[src/rtl/alu_serial_seq_if.sv]
// Issue-side handshake for the serial ALU sequencer.
// Issuer drives the request; sequencer returns status.
interface alu_serial_seq_if #(
  parameter int WIDTH = 32
);
  logic             start;
  logic             ready;
  logic [3:0]       alu_ctl;
  logic [WIDTH-1:0] a_in;
  logic [WIDTH-1:0] b_in;
  logic [WIDTH-1:0] result;
  logic             zero;
  logic             overflow;
  logic             illegal;
  logic             done;

  modport master (
    output start,
    output alu_ctl,
    output a_in,
    output b_in,
    input  ready,
    input  result,
    input  zero,
    input  overflow,
    input  illegal,
    input  done
  );

  modport slave (
    input  start,
    input  alu_ctl,
    input  a_in,
    input  b_in,
    output ready,
    output result,
    output zero,
    output overflow,
    output illegal,
    output done
  );
endinterface

[src/rtl/alu_serial_seq.sv]
// Serial ALU sequencer: walks a 1-bit ALU slice LSB-first
// over WIDTH cycles, chaining carry and assembling the word.
module alu_serial_seq #(
  parameter int WIDTH = 32
) (
  input  logic            clk,
  input  logic            rst_n,
  alu_serial_seq_if.slave bus,
  output logic            sl_a,
  output logic            sl_b,
  output logic            sl_sa,
  output logic            sl_sb,
  output logic            sl_cin,
  output logic            sl_sm,
  output logic [1:0]      sl_op,
  input  logic            sl_result,
  input  logic            sl_set,
  input  logic            sl_ovf
);
  localparam int CW = $clog2(WIDTH);

  typedef enum logic [1:0] {
    IDLE,
    RUN,
    FIN
  } state_t;

  state_t state;
  state_t nxt;

  logic [WIDTH-1:0] a_sh;
  logic [WIDTH-1:0] b_sh;
  logic [WIDTH-1:0] r_sh;
  logic [WIDTH-1:0] r_nxt;
  logic [WIDTH-1:0] fin_word;
  logic [CW-1:0]    cnt;
  logic             carry;
  logic             last;

  logic [1:0]       op_q;
  logic             sa_q;
  logic             sb_q;
  logic             arith_q;
  logic             slt_q;

  logic [WIDTH-1:0] result_q;
  logic             zero_q;
  logic             ovf_q;
  logic             ill_q;

  logic [1:0]       d_op;
  logic             d_sa;
  logic             d_sb;
  logic             d_cin;
  logic             d_arith;
  logic             d_slt;
  logic             d_legal;

  assign last = (cnt == CW'(WIDTH - 1));

  // The slice result bit is the MSB of the word being shifted in.
  assign r_nxt = (r_sh >> 1)
               | {sl_result, {(WIDTH-1){1'b0}}};

  // SLT keeps only the overflow-corrected sign of the MSB.
  assign fin_word = slt_q
                  ? {{(WIDTH-1){1'b0}}, sl_set}
                  : r_nxt;

  assign bus.result   = result_q;
  assign bus.zero     = zero_q;
  assign bus.overflow = ovf_q;
  assign bus.illegal  = ill_q;

  // Decode alu_ctl into slice controls and the initial carry.
  always_comb begin
    d_op    = 2'b00;
    d_sa    = 1'b0;
    d_sb    = 1'b0;
    d_cin   = 1'b0;
    d_arith = 1'b0;
    d_slt   = 1'b0;
    d_legal = 1'b1;
    unique case (1'b1)
      (bus.alu_ctl == 4'b0000): begin
        d_op = 2'b00;
      end
      (bus.alu_ctl == 4'b0001): begin
        d_op = 2'b01;
      end
      (bus.alu_ctl == 4'b0010): begin
        d_op    = 2'b10;
        d_arith = 1'b1;
      end
      (bus.alu_ctl == 4'b0110): begin
        d_op    = 2'b10;
        d_sb    = 1'b1;
        d_cin   = 1'b1;
        d_arith = 1'b1;
      end
      (bus.alu_ctl == 4'b0111): begin
        d_op  = 2'b11;
        d_sb  = 1'b1;
        d_cin = 1'b1;
        d_slt = 1'b1;
      end
      (bus.alu_ctl == 4'b1100): begin
        d_op = 2'b00;
        d_sa = 1'b1;
        d_sb = 1'b1;
      end
      default: begin
        d_legal = 1'b0;
      end
    endcase
  end

  // State register.
  always_ff @(posedge clk or negedge rst_n) begin
    if (!rst_n) begin
      state <= IDLE;
    end else begin
      state <= nxt;
    end
  end

  // Next state, handshake and slice drive; slice idles at 0.
  always_comb begin
    nxt      = state;
    bus.ready = 1'b0;
    bus.done  = 1'b0;
    sl_a     = 1'b0;
    sl_b     = 1'b0;
    sl_sa    = 1'b0;
    sl_sb    = 1'b0;
    sl_cin   = 1'b0;
    sl_sm    = 1'b0;
    sl_op    = 2'b00;
    unique case (state)
      IDLE: begin
        bus.ready = 1'b1;
        if (bus.start) begin
          nxt = d_legal ? RUN : FIN;
        end
      end
      RUN: begin
        sl_a   = a_sh[0];
        sl_b   = b_sh[0];
        sl_sa  = sa_q;
        sl_sb  = sb_q;
        sl_cin = carry;
        sl_op  = op_q;
        if (last) begin
          nxt = FIN;
        end
      end
      FIN: begin
        bus.done = 1'b1;
        nxt      = IDLE;
      end
      default: begin
        nxt = IDLE;
      end
    endcase
  end

  // Operand latch, bit-serial shift and carry chain.
  // Status is loaded on entry to FIN so it is valid with done.
  always_ff @(posedge clk or negedge rst_n) begin
    if (!rst_n) begin
      a_sh     <= '0;
      b_sh     <= '0;
      r_sh     <= '0;
      cnt      <= '0;
      carry    <= 1'b0;
      op_q     <= 2'b00;
      sa_q     <= 1'b0;
      sb_q     <= 1'b0;
      arith_q  <= 1'b0;
      slt_q    <= 1'b0;
      result_q <= '0;
      zero_q   <= 1'b0;
      ovf_q    <= 1'b0;
      ill_q    <= 1'b0;
    end else begin
      unique case (state)
        IDLE: begin
          if (bus.start) begin
            a_sh    <= bus.a_in;
            b_sh    <= bus.b_in;
            r_sh    <= '0;
            cnt     <= '0;
            carry   <= d_cin;
            op_q    <= d_op;
            sa_q    <= d_sa;
            sb_q    <= d_sb;
            arith_q <= d_arith;
            slt_q   <= d_slt;
            if (!d_legal) begin
              result_q <= '0;
              zero_q   <= 1'b1;
              ovf_q    <= 1'b0;
              ill_q    <= 1'b1;
            end
          end
        end
        RUN: begin
          a_sh  <= a_sh >> 1;
          b_sh  <= b_sh >> 1;
          r_sh  <= r_nxt;
          carry <= carry ^ sl_ovf;
          cnt   <= cnt + 1'b1;
          if (last) begin
            result_q <= fin_word;
            zero_q   <= (fin_word == '0);
            ovf_q    <= arith_q & sl_ovf;
            ill_q    <= 1'b0;
          end
        end
        default: begin
        end
      endcase
    end
  end
endmodule

[src/flat_wrapper.sv]
// flat-port wrapper written by rule: the top's interface ports become plain ports
module alu_serial_seq_flat 
#(
  parameter int WIDTH = 32
)
  (clk, rst_n, sl_a, sl_b, sl_sa, sl_sb, sl_cin, sl_sm, sl_op, sl_result, sl_set, sl_ovf, bus_start, bus_alu_ctl, bus_a_in, bus_b_in, bus_ready, bus_result, bus_zero, bus_overflow, bus_illegal, bus_done);
  alu_serial_seq_if #(.WIDTH(WIDTH)) bus_i ();
  input  logic clk;
  input  logic rst_n;
  output logic sl_a;
  output logic sl_b;
  output logic sl_sa;
  output logic sl_sb;
  output logic sl_cin;
  output logic sl_sm;
  output logic [1:0] sl_op;
  input  logic sl_result;
  input  logic sl_set;
  input  logic sl_ovf;
  input wire logic [$bits(bus_i.start)-1:0] bus_start;
  input wire logic [$bits(bus_i.alu_ctl)-1:0] bus_alu_ctl;
  input wire logic [$bits(bus_i.a_in)-1:0] bus_a_in;
  input wire logic [$bits(bus_i.b_in)-1:0] bus_b_in;
  output wire logic [$bits(bus_i.ready)-1:0] bus_ready;
  output wire logic [$bits(bus_i.result)-1:0] bus_result;
  output wire logic [$bits(bus_i.zero)-1:0] bus_zero;
  output wire logic [$bits(bus_i.overflow)-1:0] bus_overflow;
  output wire logic [$bits(bus_i.illegal)-1:0] bus_illegal;
  output wire logic [$bits(bus_i.done)-1:0] bus_done;
  assign bus_i.start = bus_start;
  assign bus_i.alu_ctl = bus_alu_ctl;
  assign bus_i.a_in = bus_a_in;
  assign bus_i.b_in = bus_b_in;
  assign bus_ready = bus_i.ready;
  assign bus_result = bus_i.result;
  assign bus_zero = bus_i.zero;
  assign bus_overflow = bus_i.overflow;
  assign bus_illegal = bus_i.illegal;
  assign bus_done = bus_i.done;
  alu_serial_seq #(.WIDTH(WIDTH)) u_core (.clk(clk), .rst_n(rst_n), .bus(bus_i), .sl_a(sl_a), .sl_b(sl_b), .sl_sa(sl_sa), .sl_sb(sl_sb), .sl_cin(sl_cin), .sl_sm(sl_sm), .sl_op(sl_op), .sl_result(sl_result), .sl_set(sl_set), .sl_ovf(sl_ovf));
endmodule
[config.mk]
export PLATFORM = asap7
export DESIGN_NAME = alu_serial_seq_flat
export DESIGN_NICKNAME = d
export VERILOG_FILES = /design/src/rtl/alu_serial_seq_if.sv /design/src/rtl/alu_serial_seq.sv /design/src/flat_wrapper.sv
export SDC_FILE = /design/constraint.sdc
export NUM_CORES = 1
export LEC_CHECK = 0
export ABC_AREA = 1
export ABC_CLOCK_PERIOD_IN_PS = 220
export BUFFER_PORTS_ARGS = -buffer_cell BUFx4_ASAP7_75t_R
export CORE_ASPECT_RATIO = 0.5
export CORE_MARGIN = 0.5
export CORE_UTILIZATION = 52
export CORNER = BC
export DETAILED_ROUTE_END_ITERATION = 16
export PLACE_DENSITY_LB_ADDON = 0.2
export SLEW_MARGIN = 40
export SYNTH_ARGS = -nofsm -noshare
export SYNTH_HDL_FRONTEND = slang
export SYNTH_SLANG_ARGS = --single-unit
[constraint.sdc]
# times in ps, capacitances in fF
create_clock -name clk -period 220 [get_ports clk]
set_clock_uncertainty 10 [all_clocks]
set_input_delay 44 -clock clk [delete_from_list [all_inputs] [get_ports clk]]
set_output_delay 44 -clock clk [all_outputs]
set_load 1 [all_outputs]
==> results of run 1 <==
report_power, final:
group	internal, mW	total, mW	switching, mW
combinational	0.994	2.08	1.09
clock	0.620	0.996	0.375
sequential	1.15	1.38	0.227
total	2.76	4.45	1.69
cell usage after synthesis, types with 6 or more instances:
master / count / share of area (%)
NAND3x1: 30 / 4.4
DFFASRHQNx1: 144 / 50
NOR2x1: 138 / 11
AND3x1: 9 / 0.72
OAI21x1: 11 / 1.2
OA21x2: 11 / 1.0
AO21x1: 134 / 11
INVx1: 83 / 3.3
NAND2x1: 73 / 5.9
AO32x1: 36 / 3.9
AND2x2: 6 / 0.48
BUFx3: 8 / 0.64
BUFx2: 38 / 2.5
AOI21x1: 6 / 0.64
critical path: cells and delay by family (launching register included):
| kind | cells | cell delay [ps] |
|---|---|---|
| buffers and inverters | 3 | 38 |
| and+or+nand+nor | 2 | 27 |
| DFF | 1 | 53 |
cells by family after synthesis:
family,Yosys count,synth area share (%)
DFF,144,50.1
AOI/OAI and AO/OA,202,18.0
other,2,0.0803
and+or+nand+nor,266,24.1
xor gates and xnor gates,1,0.147
buffers and inverters,140,7.60
layout make-up:
class                      count  area (sq um)  share of cell area, %
clock buffer                  27          4.94                   3.51
clock inverter                 3         0.219                  0.155
timing repair inverter         1        0.0875                 0.0621
tie                          145          6.34                   4.50
tap                           74          2.16                   1.53
multi-input combinational    469          46.4                   32.9
inverter                      87          3.99                   2.84
timing repair buffer         200          22.1                   15.7
sequential                   144          54.6                   38.8
timing repair:
| item | CTS | global route |
|---|---|---|
| hold endpoints to repair | 43 | 8 |
| resized for setup | 32 | 28 |
| hold buffers | 12 | 8 |
| pin swaps | 2 | 6 |
| setup buffers | 12 | 9 |
| endpoints found under the setup margin | 9 | 104 |
| cloned | 2 | 8 |
through the flow:
| stage | cells | setup WS [ps] |
|---|---|---|
| finish | 1150 | -16.7 |
| global route | 1150 | -24.5 |
| CTS | 1127 | -17.0 |
| detailed placement | 1071 | 12.4 |
| global placement | 1071 | 15.0 |
| floorplan | 898 | 16.0 |
path summary, 6_finish.rpt:
| check | from | to | slack (ps) |
|---|---|---|---|
| worst min-delay path | bus_b_in[16] | u_core.b_sh[16] | 3 |
| max in group asynchronous | rst_n | u_core.b_sh[22] | 139 |
| worst max register to register | u_core.state[0] | u_core.b_sh[9] | 2 |
| min in group asynchronous | rst_n | u_core.b_sh[17] | 9 |
| worst max-delay path | u_core.state[0] | sl_sa | -17 |
| worst min register to register | u_core.r_sh[2] | u_core.r_sh[1] | 27 |
flip-flops by register name, indices dropped and copies added (netlist names):
name / cells
u_core.arith_q: 1
u_core.sb_q: 1
u_core.b_sh: 32
u_core.sa_q: 1
u_core.slt_q: 1
u_core.bus.zero: 1
u_core.state: 2
u_core.r_sh: 31
u_core.bus.illegal: 1
u_core.carry: 1
u_core.bus.result: 32
u_core.bus.overflow: 1
u_core.op_q: 2
u_core.cnt: 5
u_core.a_sh: 32
metal layers:
layer	up-vias	part of all wire, %	GRT usage (%)
M7	-	0	0
M6	0	0	0
M5	0	2.9	2.55
M4	106	9.6	3.45
M3	476	50	21.4
M2	4259	37	26.3
M1	2930	-	-
==> metrics, run 1 <==
detailed-router iteration count before antenna repair=4; cts bufs inserted=17; H-tree levels=4; I/O Buffers=117; Die Wd=21.5 um; Mapped Cells=755; Synth cell types=31; Max-Cap Viols=0; CP cell instances=NOR2x2, INVx4, BUFx12f, NOR2x1, BUFx4f; RSZ-0062 raised after global routing=yes; DRT antenna net count=0; critical path data required time=166 ps; run status=finished with violations; relative slew slack=59.8%; Pwr Density=31600 nW/um^2; Startpoint Class=flop; via count=7771; Data arrival, critical path=183 ps; crit share post-route=108%; total grt overflow=0; Yosys reg bits=144; CP endpoint kind=output port; hpwl dp=1370 um; Post-Place Cell Area=129 sq um; failing checks=negative setup slack; ant diodes=0; final standard cell utilization of the core=69.1%; CTS clock-pin slew for the worst setup and hold paths=12 ps; Pleak=71.6 nW; Hold Path Class=in2reg; crit path time final=237 ps; vias in the first global route=7114; Final setup viols=9; IR drop worst, VDD=11.1 mV; PnR worst setup slack=-16.7 ps; highest clock rate=4.22 GHz; CTS tree=built; Syn. warnings=1; Worst Hold Slack=3.45 ps; GP Congestion=0.544; DR WL M4=204 um; peak per-stage delay on the critical path=53 ps; drt first-iter violations=210; Site Rows=37; FFs w/ async S/R, synth=100%; CTS Buffer Depth=2; Post-Syn Area per Cell=0.144 sq um; Crit-path slowest cell=DFFASRHQNx1; Die Y=11.2 um; largest net degree at the start of global routing=73; CP max FO=5; # IOs=119; die area=241 sq um; Layout Nets=1139; DRT M2 WL=796 um; fraction of layout cells with a size suffix above 1=24.6%; # DRC=0; Setup TNS=-123 ps; Fillers=1059; first-pass GRT wire length=3370 um; via-per-instance ratio=6.76; core area=204 sq um; mapped cell area=109 sq um; CTS Sinks=144; hold depth=3; overall routing resource usage=10.9%; Initial Util=53.4%; sequential cell area fraction in the yosys report=50.1%; M3 wire len=1060 um; Synth-to-Final Area Change=29.3%; final hold vios=0; Slew Limit Fails=0; Worst-Margin Slew=128 ps; Worst R2R Path Depth=8; Design Area, Final=141 sq um; critical path type=reg2out; Pwr Total=4.45 mW; most frequent cells in the layout=DFFASRHQNx1 (144), TIEHIx1 (144), NOR2x1 (135); DR WL/cell=1.85 um; WL final=2130 um; ys flop type=DFFASRHQNx1; later-pin clock latency in the skew report=63 ps; Clock Tree Root=BUFx4
Power figures use the tool's default switching activity.
==> run 2: changes to the inputs <==
--- a/config.mk
+++ b/config.mk
@@ -14,6 +14,7 @@
 export CORNER = BC
 export DETAILED_ROUTE_END_ITERATION = 16
 export PLACE_DENSITY_LB_ADDON = 0.2
+export SETUP_SLACK_MARGIN = 2.0
 export SLEW_MARGIN = 40
 export SYNTH_ARGS = -nofsm -noshare
 export SYNTH_HDL_FRONTEND = slang
==> metrics, run 2 (same netlist as run 1, synthesis figures left out) <==
Clock Tree Root=BUFx4; Max-Cap Viols=0; Worst Hold Slack=3.74 ps; DR WL/cell=1.84 um; critical path data required time=166 ps; Pwr Density=31400 nW/um^2; Final setup viols=9; total grt overflow=0; overall routing resource usage=10.9%; Clock Power Share=22.6%; first-pass GRT wire length=3370 um; pre-CTS WS=12.4 ps; Setup TNS=-127 ps; CTS Buffer Depth=2; Site Rows=37; Startpoint Class=flop; Internal Pwr Total=2.73 mW; critical path type=reg2out; ant diodes=0; final standard cell utilization of the core=68.8%; R2R Setup Slk=3 ps; fraction of layout cells with a size suffix above 1=24.7%; GP Congestion=0.544; highest clock rate=4.22 GHz; vias in the first global route=7114; Synth-to-Final Area Change=28.8%; Hold Path Class=in2reg; PnR worst setup slack=-16.7 ps; detailed-router iteration count before antenna repair=4; # IOs=119; most frequent cells in the layout=DFFASRHQNx1 (144), TIEHIx1 (144), NOR2x1 (134), AO21x1 (134), BUFx4 (113); final hold vios=0; Pwr Total=4.40 mW; Initial Util=53.4%; via count=7759; # DRC=0; WL final=2110 um; relative slew slack=59.2%; Crit-path slowest cell=DFFASRHQNx1; CTS clock-pin slew for the worst setup and hold paths=13 ps; IR drop worst, VDD=11.5 mV; Die Wd=21.5 um; run status=finished with violations; CP endpoint kind=output port; largest net degree at the start of global routing=73; die area=241 sq um; Slew Limit Fails=0; Comb pwr share=46.0%; Data arrival, critical path=183 ps; Sw Ratio=38.0%; crit path time final=237 ps; drt first-iter violations=228; cts bufs inserted=17; later-pin clock latency in the skew report=63 ps; Pleak=71.0 nW; failing checks=negative setup slack; RSZ-0062 raised after global routing=yes; peak per-stage delay on the critical path=54 ps; hpwl dp=1370 um; core area=204 sq um; sw power=1.67 mW; I/O Buffers=117; via-per-instance ratio=6.74; DRT antenna net count=0; Die Y=11.2 um; CTS tree=built; H-tree levels=4; CP cell instances=NOR2x2, INVx4, BUFx12f, NOR2x1, BUFx4f; Seq pwr share=31.3%; CTS Sinks=144; Worst-Margin Slew=131 ps; Layout Nets=1140; CP max FO=5; crit share post-route=108%
-- run 2: worst max-delay path: cells and delay by family, from the launching register on --
family,cells,cell delay (ps)
flip-flops,1,53
buffers and inverters,3,37
AND/OR/NAND/NOR,2,26
-- run 2: per-layer routing --
metal	vias to the layer above	track usage, %	wire length (um)
M7	-	0	0
M5	0	2.55	62
M6	0	0	0
M2	4283	26.3	776
M4	101	3.45	209
M1	2933	-	-
M3	442	21.4	1070
-- run 2: power groups by stage --
| stage | registers, mW | logic [mW] | clock network, mW |
|---|---|---|---|
| after floorplan | 1.37 | 1.49 | 0 |
| after global placement | 1.39 | 1.71 | 0 |
| after detailed placement | 1.39 | 1.73 | 0 |
| after CTS | 1.38 | 1.90 | 1.01 |
| after global routing | 1.39 | 2.11 | 1.04 |
| final | 1.38 | 2.03 | 0.996 |
-- run 2: path summary, 6_finish.rpt --
path	start	to	cells past startpoint
min reg2reg	u_core.r_sh[2]	u_core.r_sh[1]	1
min	bus_b_in[5]	u_core.b_sh[5]	3
max in group asynchronous	rst_n	u_core.b_sh[22]	3
max	u_core.state[0]	sl_sa	5
min in group asynchronous	rst_n	u_core.cnt[0]	3
max reg2reg	u_core.state[0]	u_core.bus.result[28]	8
-- run 2: area by class of cell --
class	instances	area, sq um
well taps	74	2.16
repair inverters	1	0.117
tie cells	145	6.34
inverters	87	3.99
clock inverters	3	0.219
fillers	1061	63.6
multi-input cells	469	46.3
flip-flops and latches	144	54.6
clock buffers	27	4.94
repair buffers	201	21.7
-- run 2: stage by stage --
stage          instance area (sq um)  cells
2_1_floorplan                    115    898
3_3_place_gp                     129   1071
3_5_place_dp                     129   1071
4_1_cts                          138   1127
5_1_grt                          140   1151
6_report                         140   1151
-- run 2: what timing repair did --
action                                  CTS  global route
gates resized for setup                  32            20
endpoints found under the setup margin    9           106
endpoints found under the hold margin    43             8
pin swaps                                 2             4
cloned                                    2             7
hold buffers                             12             8
setup buffers                            12            11
==> run 3: changes to the inputs <==
--- a/config.mk
+++ b/config.mk
@@ -7,10 +7,10 @@
 export LEC_CHECK = 0
 export ABC_AREA = 1
 export ABC_CLOCK_PERIOD_IN_PS = 220
-export BUFFER_PORTS_ARGS = -buffer_cell BUFx4_ASAP7_75t_R
+export BUFFER_PORTS_ARGS = -buffer_cell BUFx2_ASAP7_75t_R
 export CORE_ASPECT_RATIO = 0.5
 export CORE_MARGIN = 0.5
-export CORE_UTILIZATION = 52
+export CORE_UTILIZATION = 45
 export CORNER = BC
 export DETAILED_ROUTE_END_ITERATION = 16
 export PLACE_DENSITY_LB_ADDON = 0.2
==> metrics, run 3 (same netlist as run 1, synthesis figures left out) <==
Worst R2R Path Depth=7; via-per-instance ratio=6.61; crit share post-route=106%; via count=7817; # DRC=0; Die Wd=23.0 um; later-pin clock latency in the skew report=61 ps; DRT antenna net count=0; relative slew slack=59.9%; most frequent cells in the layout=BUFx2 (150), DFFASRHQNx1 (144), TIEHIx1 (144); critical path data required time=166 ps; largest net degree at the start of global routing=67; H-tree levels=4; peak per-stage delay on the critical path=54 ps; Pwr Density=33600 nW/um^2; total stage count of the critical path=4; failing checks=negative setup slack; hpwl dp=1400 um; Max-Cap Viols=0; Post-Place Cell Area=126 sq um; ant diodes=0; overall routing resource usage=9.69%; pre-CTS WS=2.44 ps; Pleak=72.9 nW; DR WL/cell=1.82 um; RSZ-0062 raised after global routing=yes; hold depth=3; run status=finished with violations; DRT M2 WL=839 um; Pwr Total=4.81 mW; CP max FO=7; Synth-to-Final Area Change=31.6%; CTS tree=built; Data arrival, critical path=180 ps; total grt overflow=0; Slew Limit Fails=0; Setup TNS=-136 ps; Finished Layout Cells=1182; CP endpoint kind=output port; CP cell instances=INVx2, BUFx12f, AND3x1, BUFx3; Layout Nets=1165; Final setup viols=27; WL final=2150 um; kind of cell adding the most delay to the critical path=flip-flops; drt first-iter violations=192; Clock Tree Root=BUFx8; # IOs=119; Hold Path Class=in2reg; Site Rows=40; placed insts=1076; Die Y=12.0 um; fraction of layout cells with a size suffix above 1=28.4%; detailed-router iteration count before antenna repair=4; IR drop worst, VDD=22.0 mV; Startpoint Class=flop; crit path time final=234 ps; I/O Buffers=117; DR WL M4=173 um; CTS Sinks=144; GP Congestion=0.525; CTS Buffer Depth=2; first-pass GRT wire length=3490 um; critical path type=reg2out; core area=237 sq um; CTS clock-pin slew for the worst setup and hold paths=10 ps; cts bufs inserted=17; vias in the first global route=7457; commonest non-fill, non-tap cell in the layout=BUFx2; Worst-Margin Slew=128 ps; Initial Util=46.0%; Worst Path Buf+Inv=3; die area=276 sq um; M3 wire len=1070 um; Design Area, Final=143 sq um; final hold vios=0; Crit-path slowest cell=DFFASRHQNx1; PnR worst setup slack=-13.6 ps; highest clock rate=4.28 GHz
==> run 3: cell types whose count changed in the layout (fill, tap and decap cells not counted), moves of 8 or more <==
cell,before,now
NAND3x2,1,10
BUFx3,33,41
BUFx16f,1,16
NAND2x2,1,13
NAND2x1,73,61
NAND3x1,30,21
BUFx4,113,3
BUFx2,24,150
BUFx10,16,0
BUFx4f,10,1
==> run 3: metal layers <==
layer	share of wire [%]	global-route usage (%)	vias up
M7	0	0	-
M6	0	0	0
M5	3.4	3.19	0
M4	8.0	2.69	116
M3	50	19.1	420
M2	39	22.9	4306
M1	-	-	2975
==> run 3: layout make-up <==
class | count | area [sq um]
fillers | 1261 | 93.4
flip-flops and latches | 144 | 54.6
multi-input cells | 469 | 48.2
repair buffers | 226 | 20.4
clock buffers | 28 | 7.30
tie cells | 145 | 6.34
inverters | 87 | 3.98
well taps | 80 | 2.33
clock inverters | 2 | 0.146
repair inverters | 1 | 0.0875
==> run 3: power by group <==
part | switching [mW] | total [mW] | leakage [nW] | internal [mW]
combinational | 1.10 | 2.06 | 50.2 | 0.964
clock | 0.430 | 1.37 | 7.26 | 0.937
sequential | 0.232 | 1.38 | 15.4 | 1.15
total | 1.76 | 4.81 | 72.9 | 3.05
==> run 3: timing repair <==
item                                    in CTS  in global routing
hold endpoints to repair                    57                  9
cloned                                       3                  5
pin swaps                                    2                 25
endpoints found under the setup margin      18                 99
hold buffers                                33                  9
setup buffers                               19                  9
gates resized for setup                     25                 62
==> run 3: stage by stage <==
stage	hold slack [ps]	util, %
finish	0.847	60.6
CTS	0.109	58.5
floorplan	17.1	-
global placement	28.1	53.1
detailed placement	27.6	53.1
global route	0.0662	60.6
==> run 3: final timing paths <==
kind	start	to	slack (ps)
min	bus_b_in[16]	u_core.b_sh[16]	0.8
max in group asynchronous	rst_n	u_core.b_sh[18]	125
min in group asynchronous	rst_n	u_core.bus.zero	9
max reg2reg	u_core.state[0]	u_core.b_sh[8]	-6
min reg2reg	u_core.r_sh[2]	u_core.r_sh[1]	27
max	u_core.state[0]	sl_op[0]	-14
==> run 3: tightest hold or removal path: stages <==
cell    delay (ps)
BUFx2           11
AO21x1          14
AO21x1          15
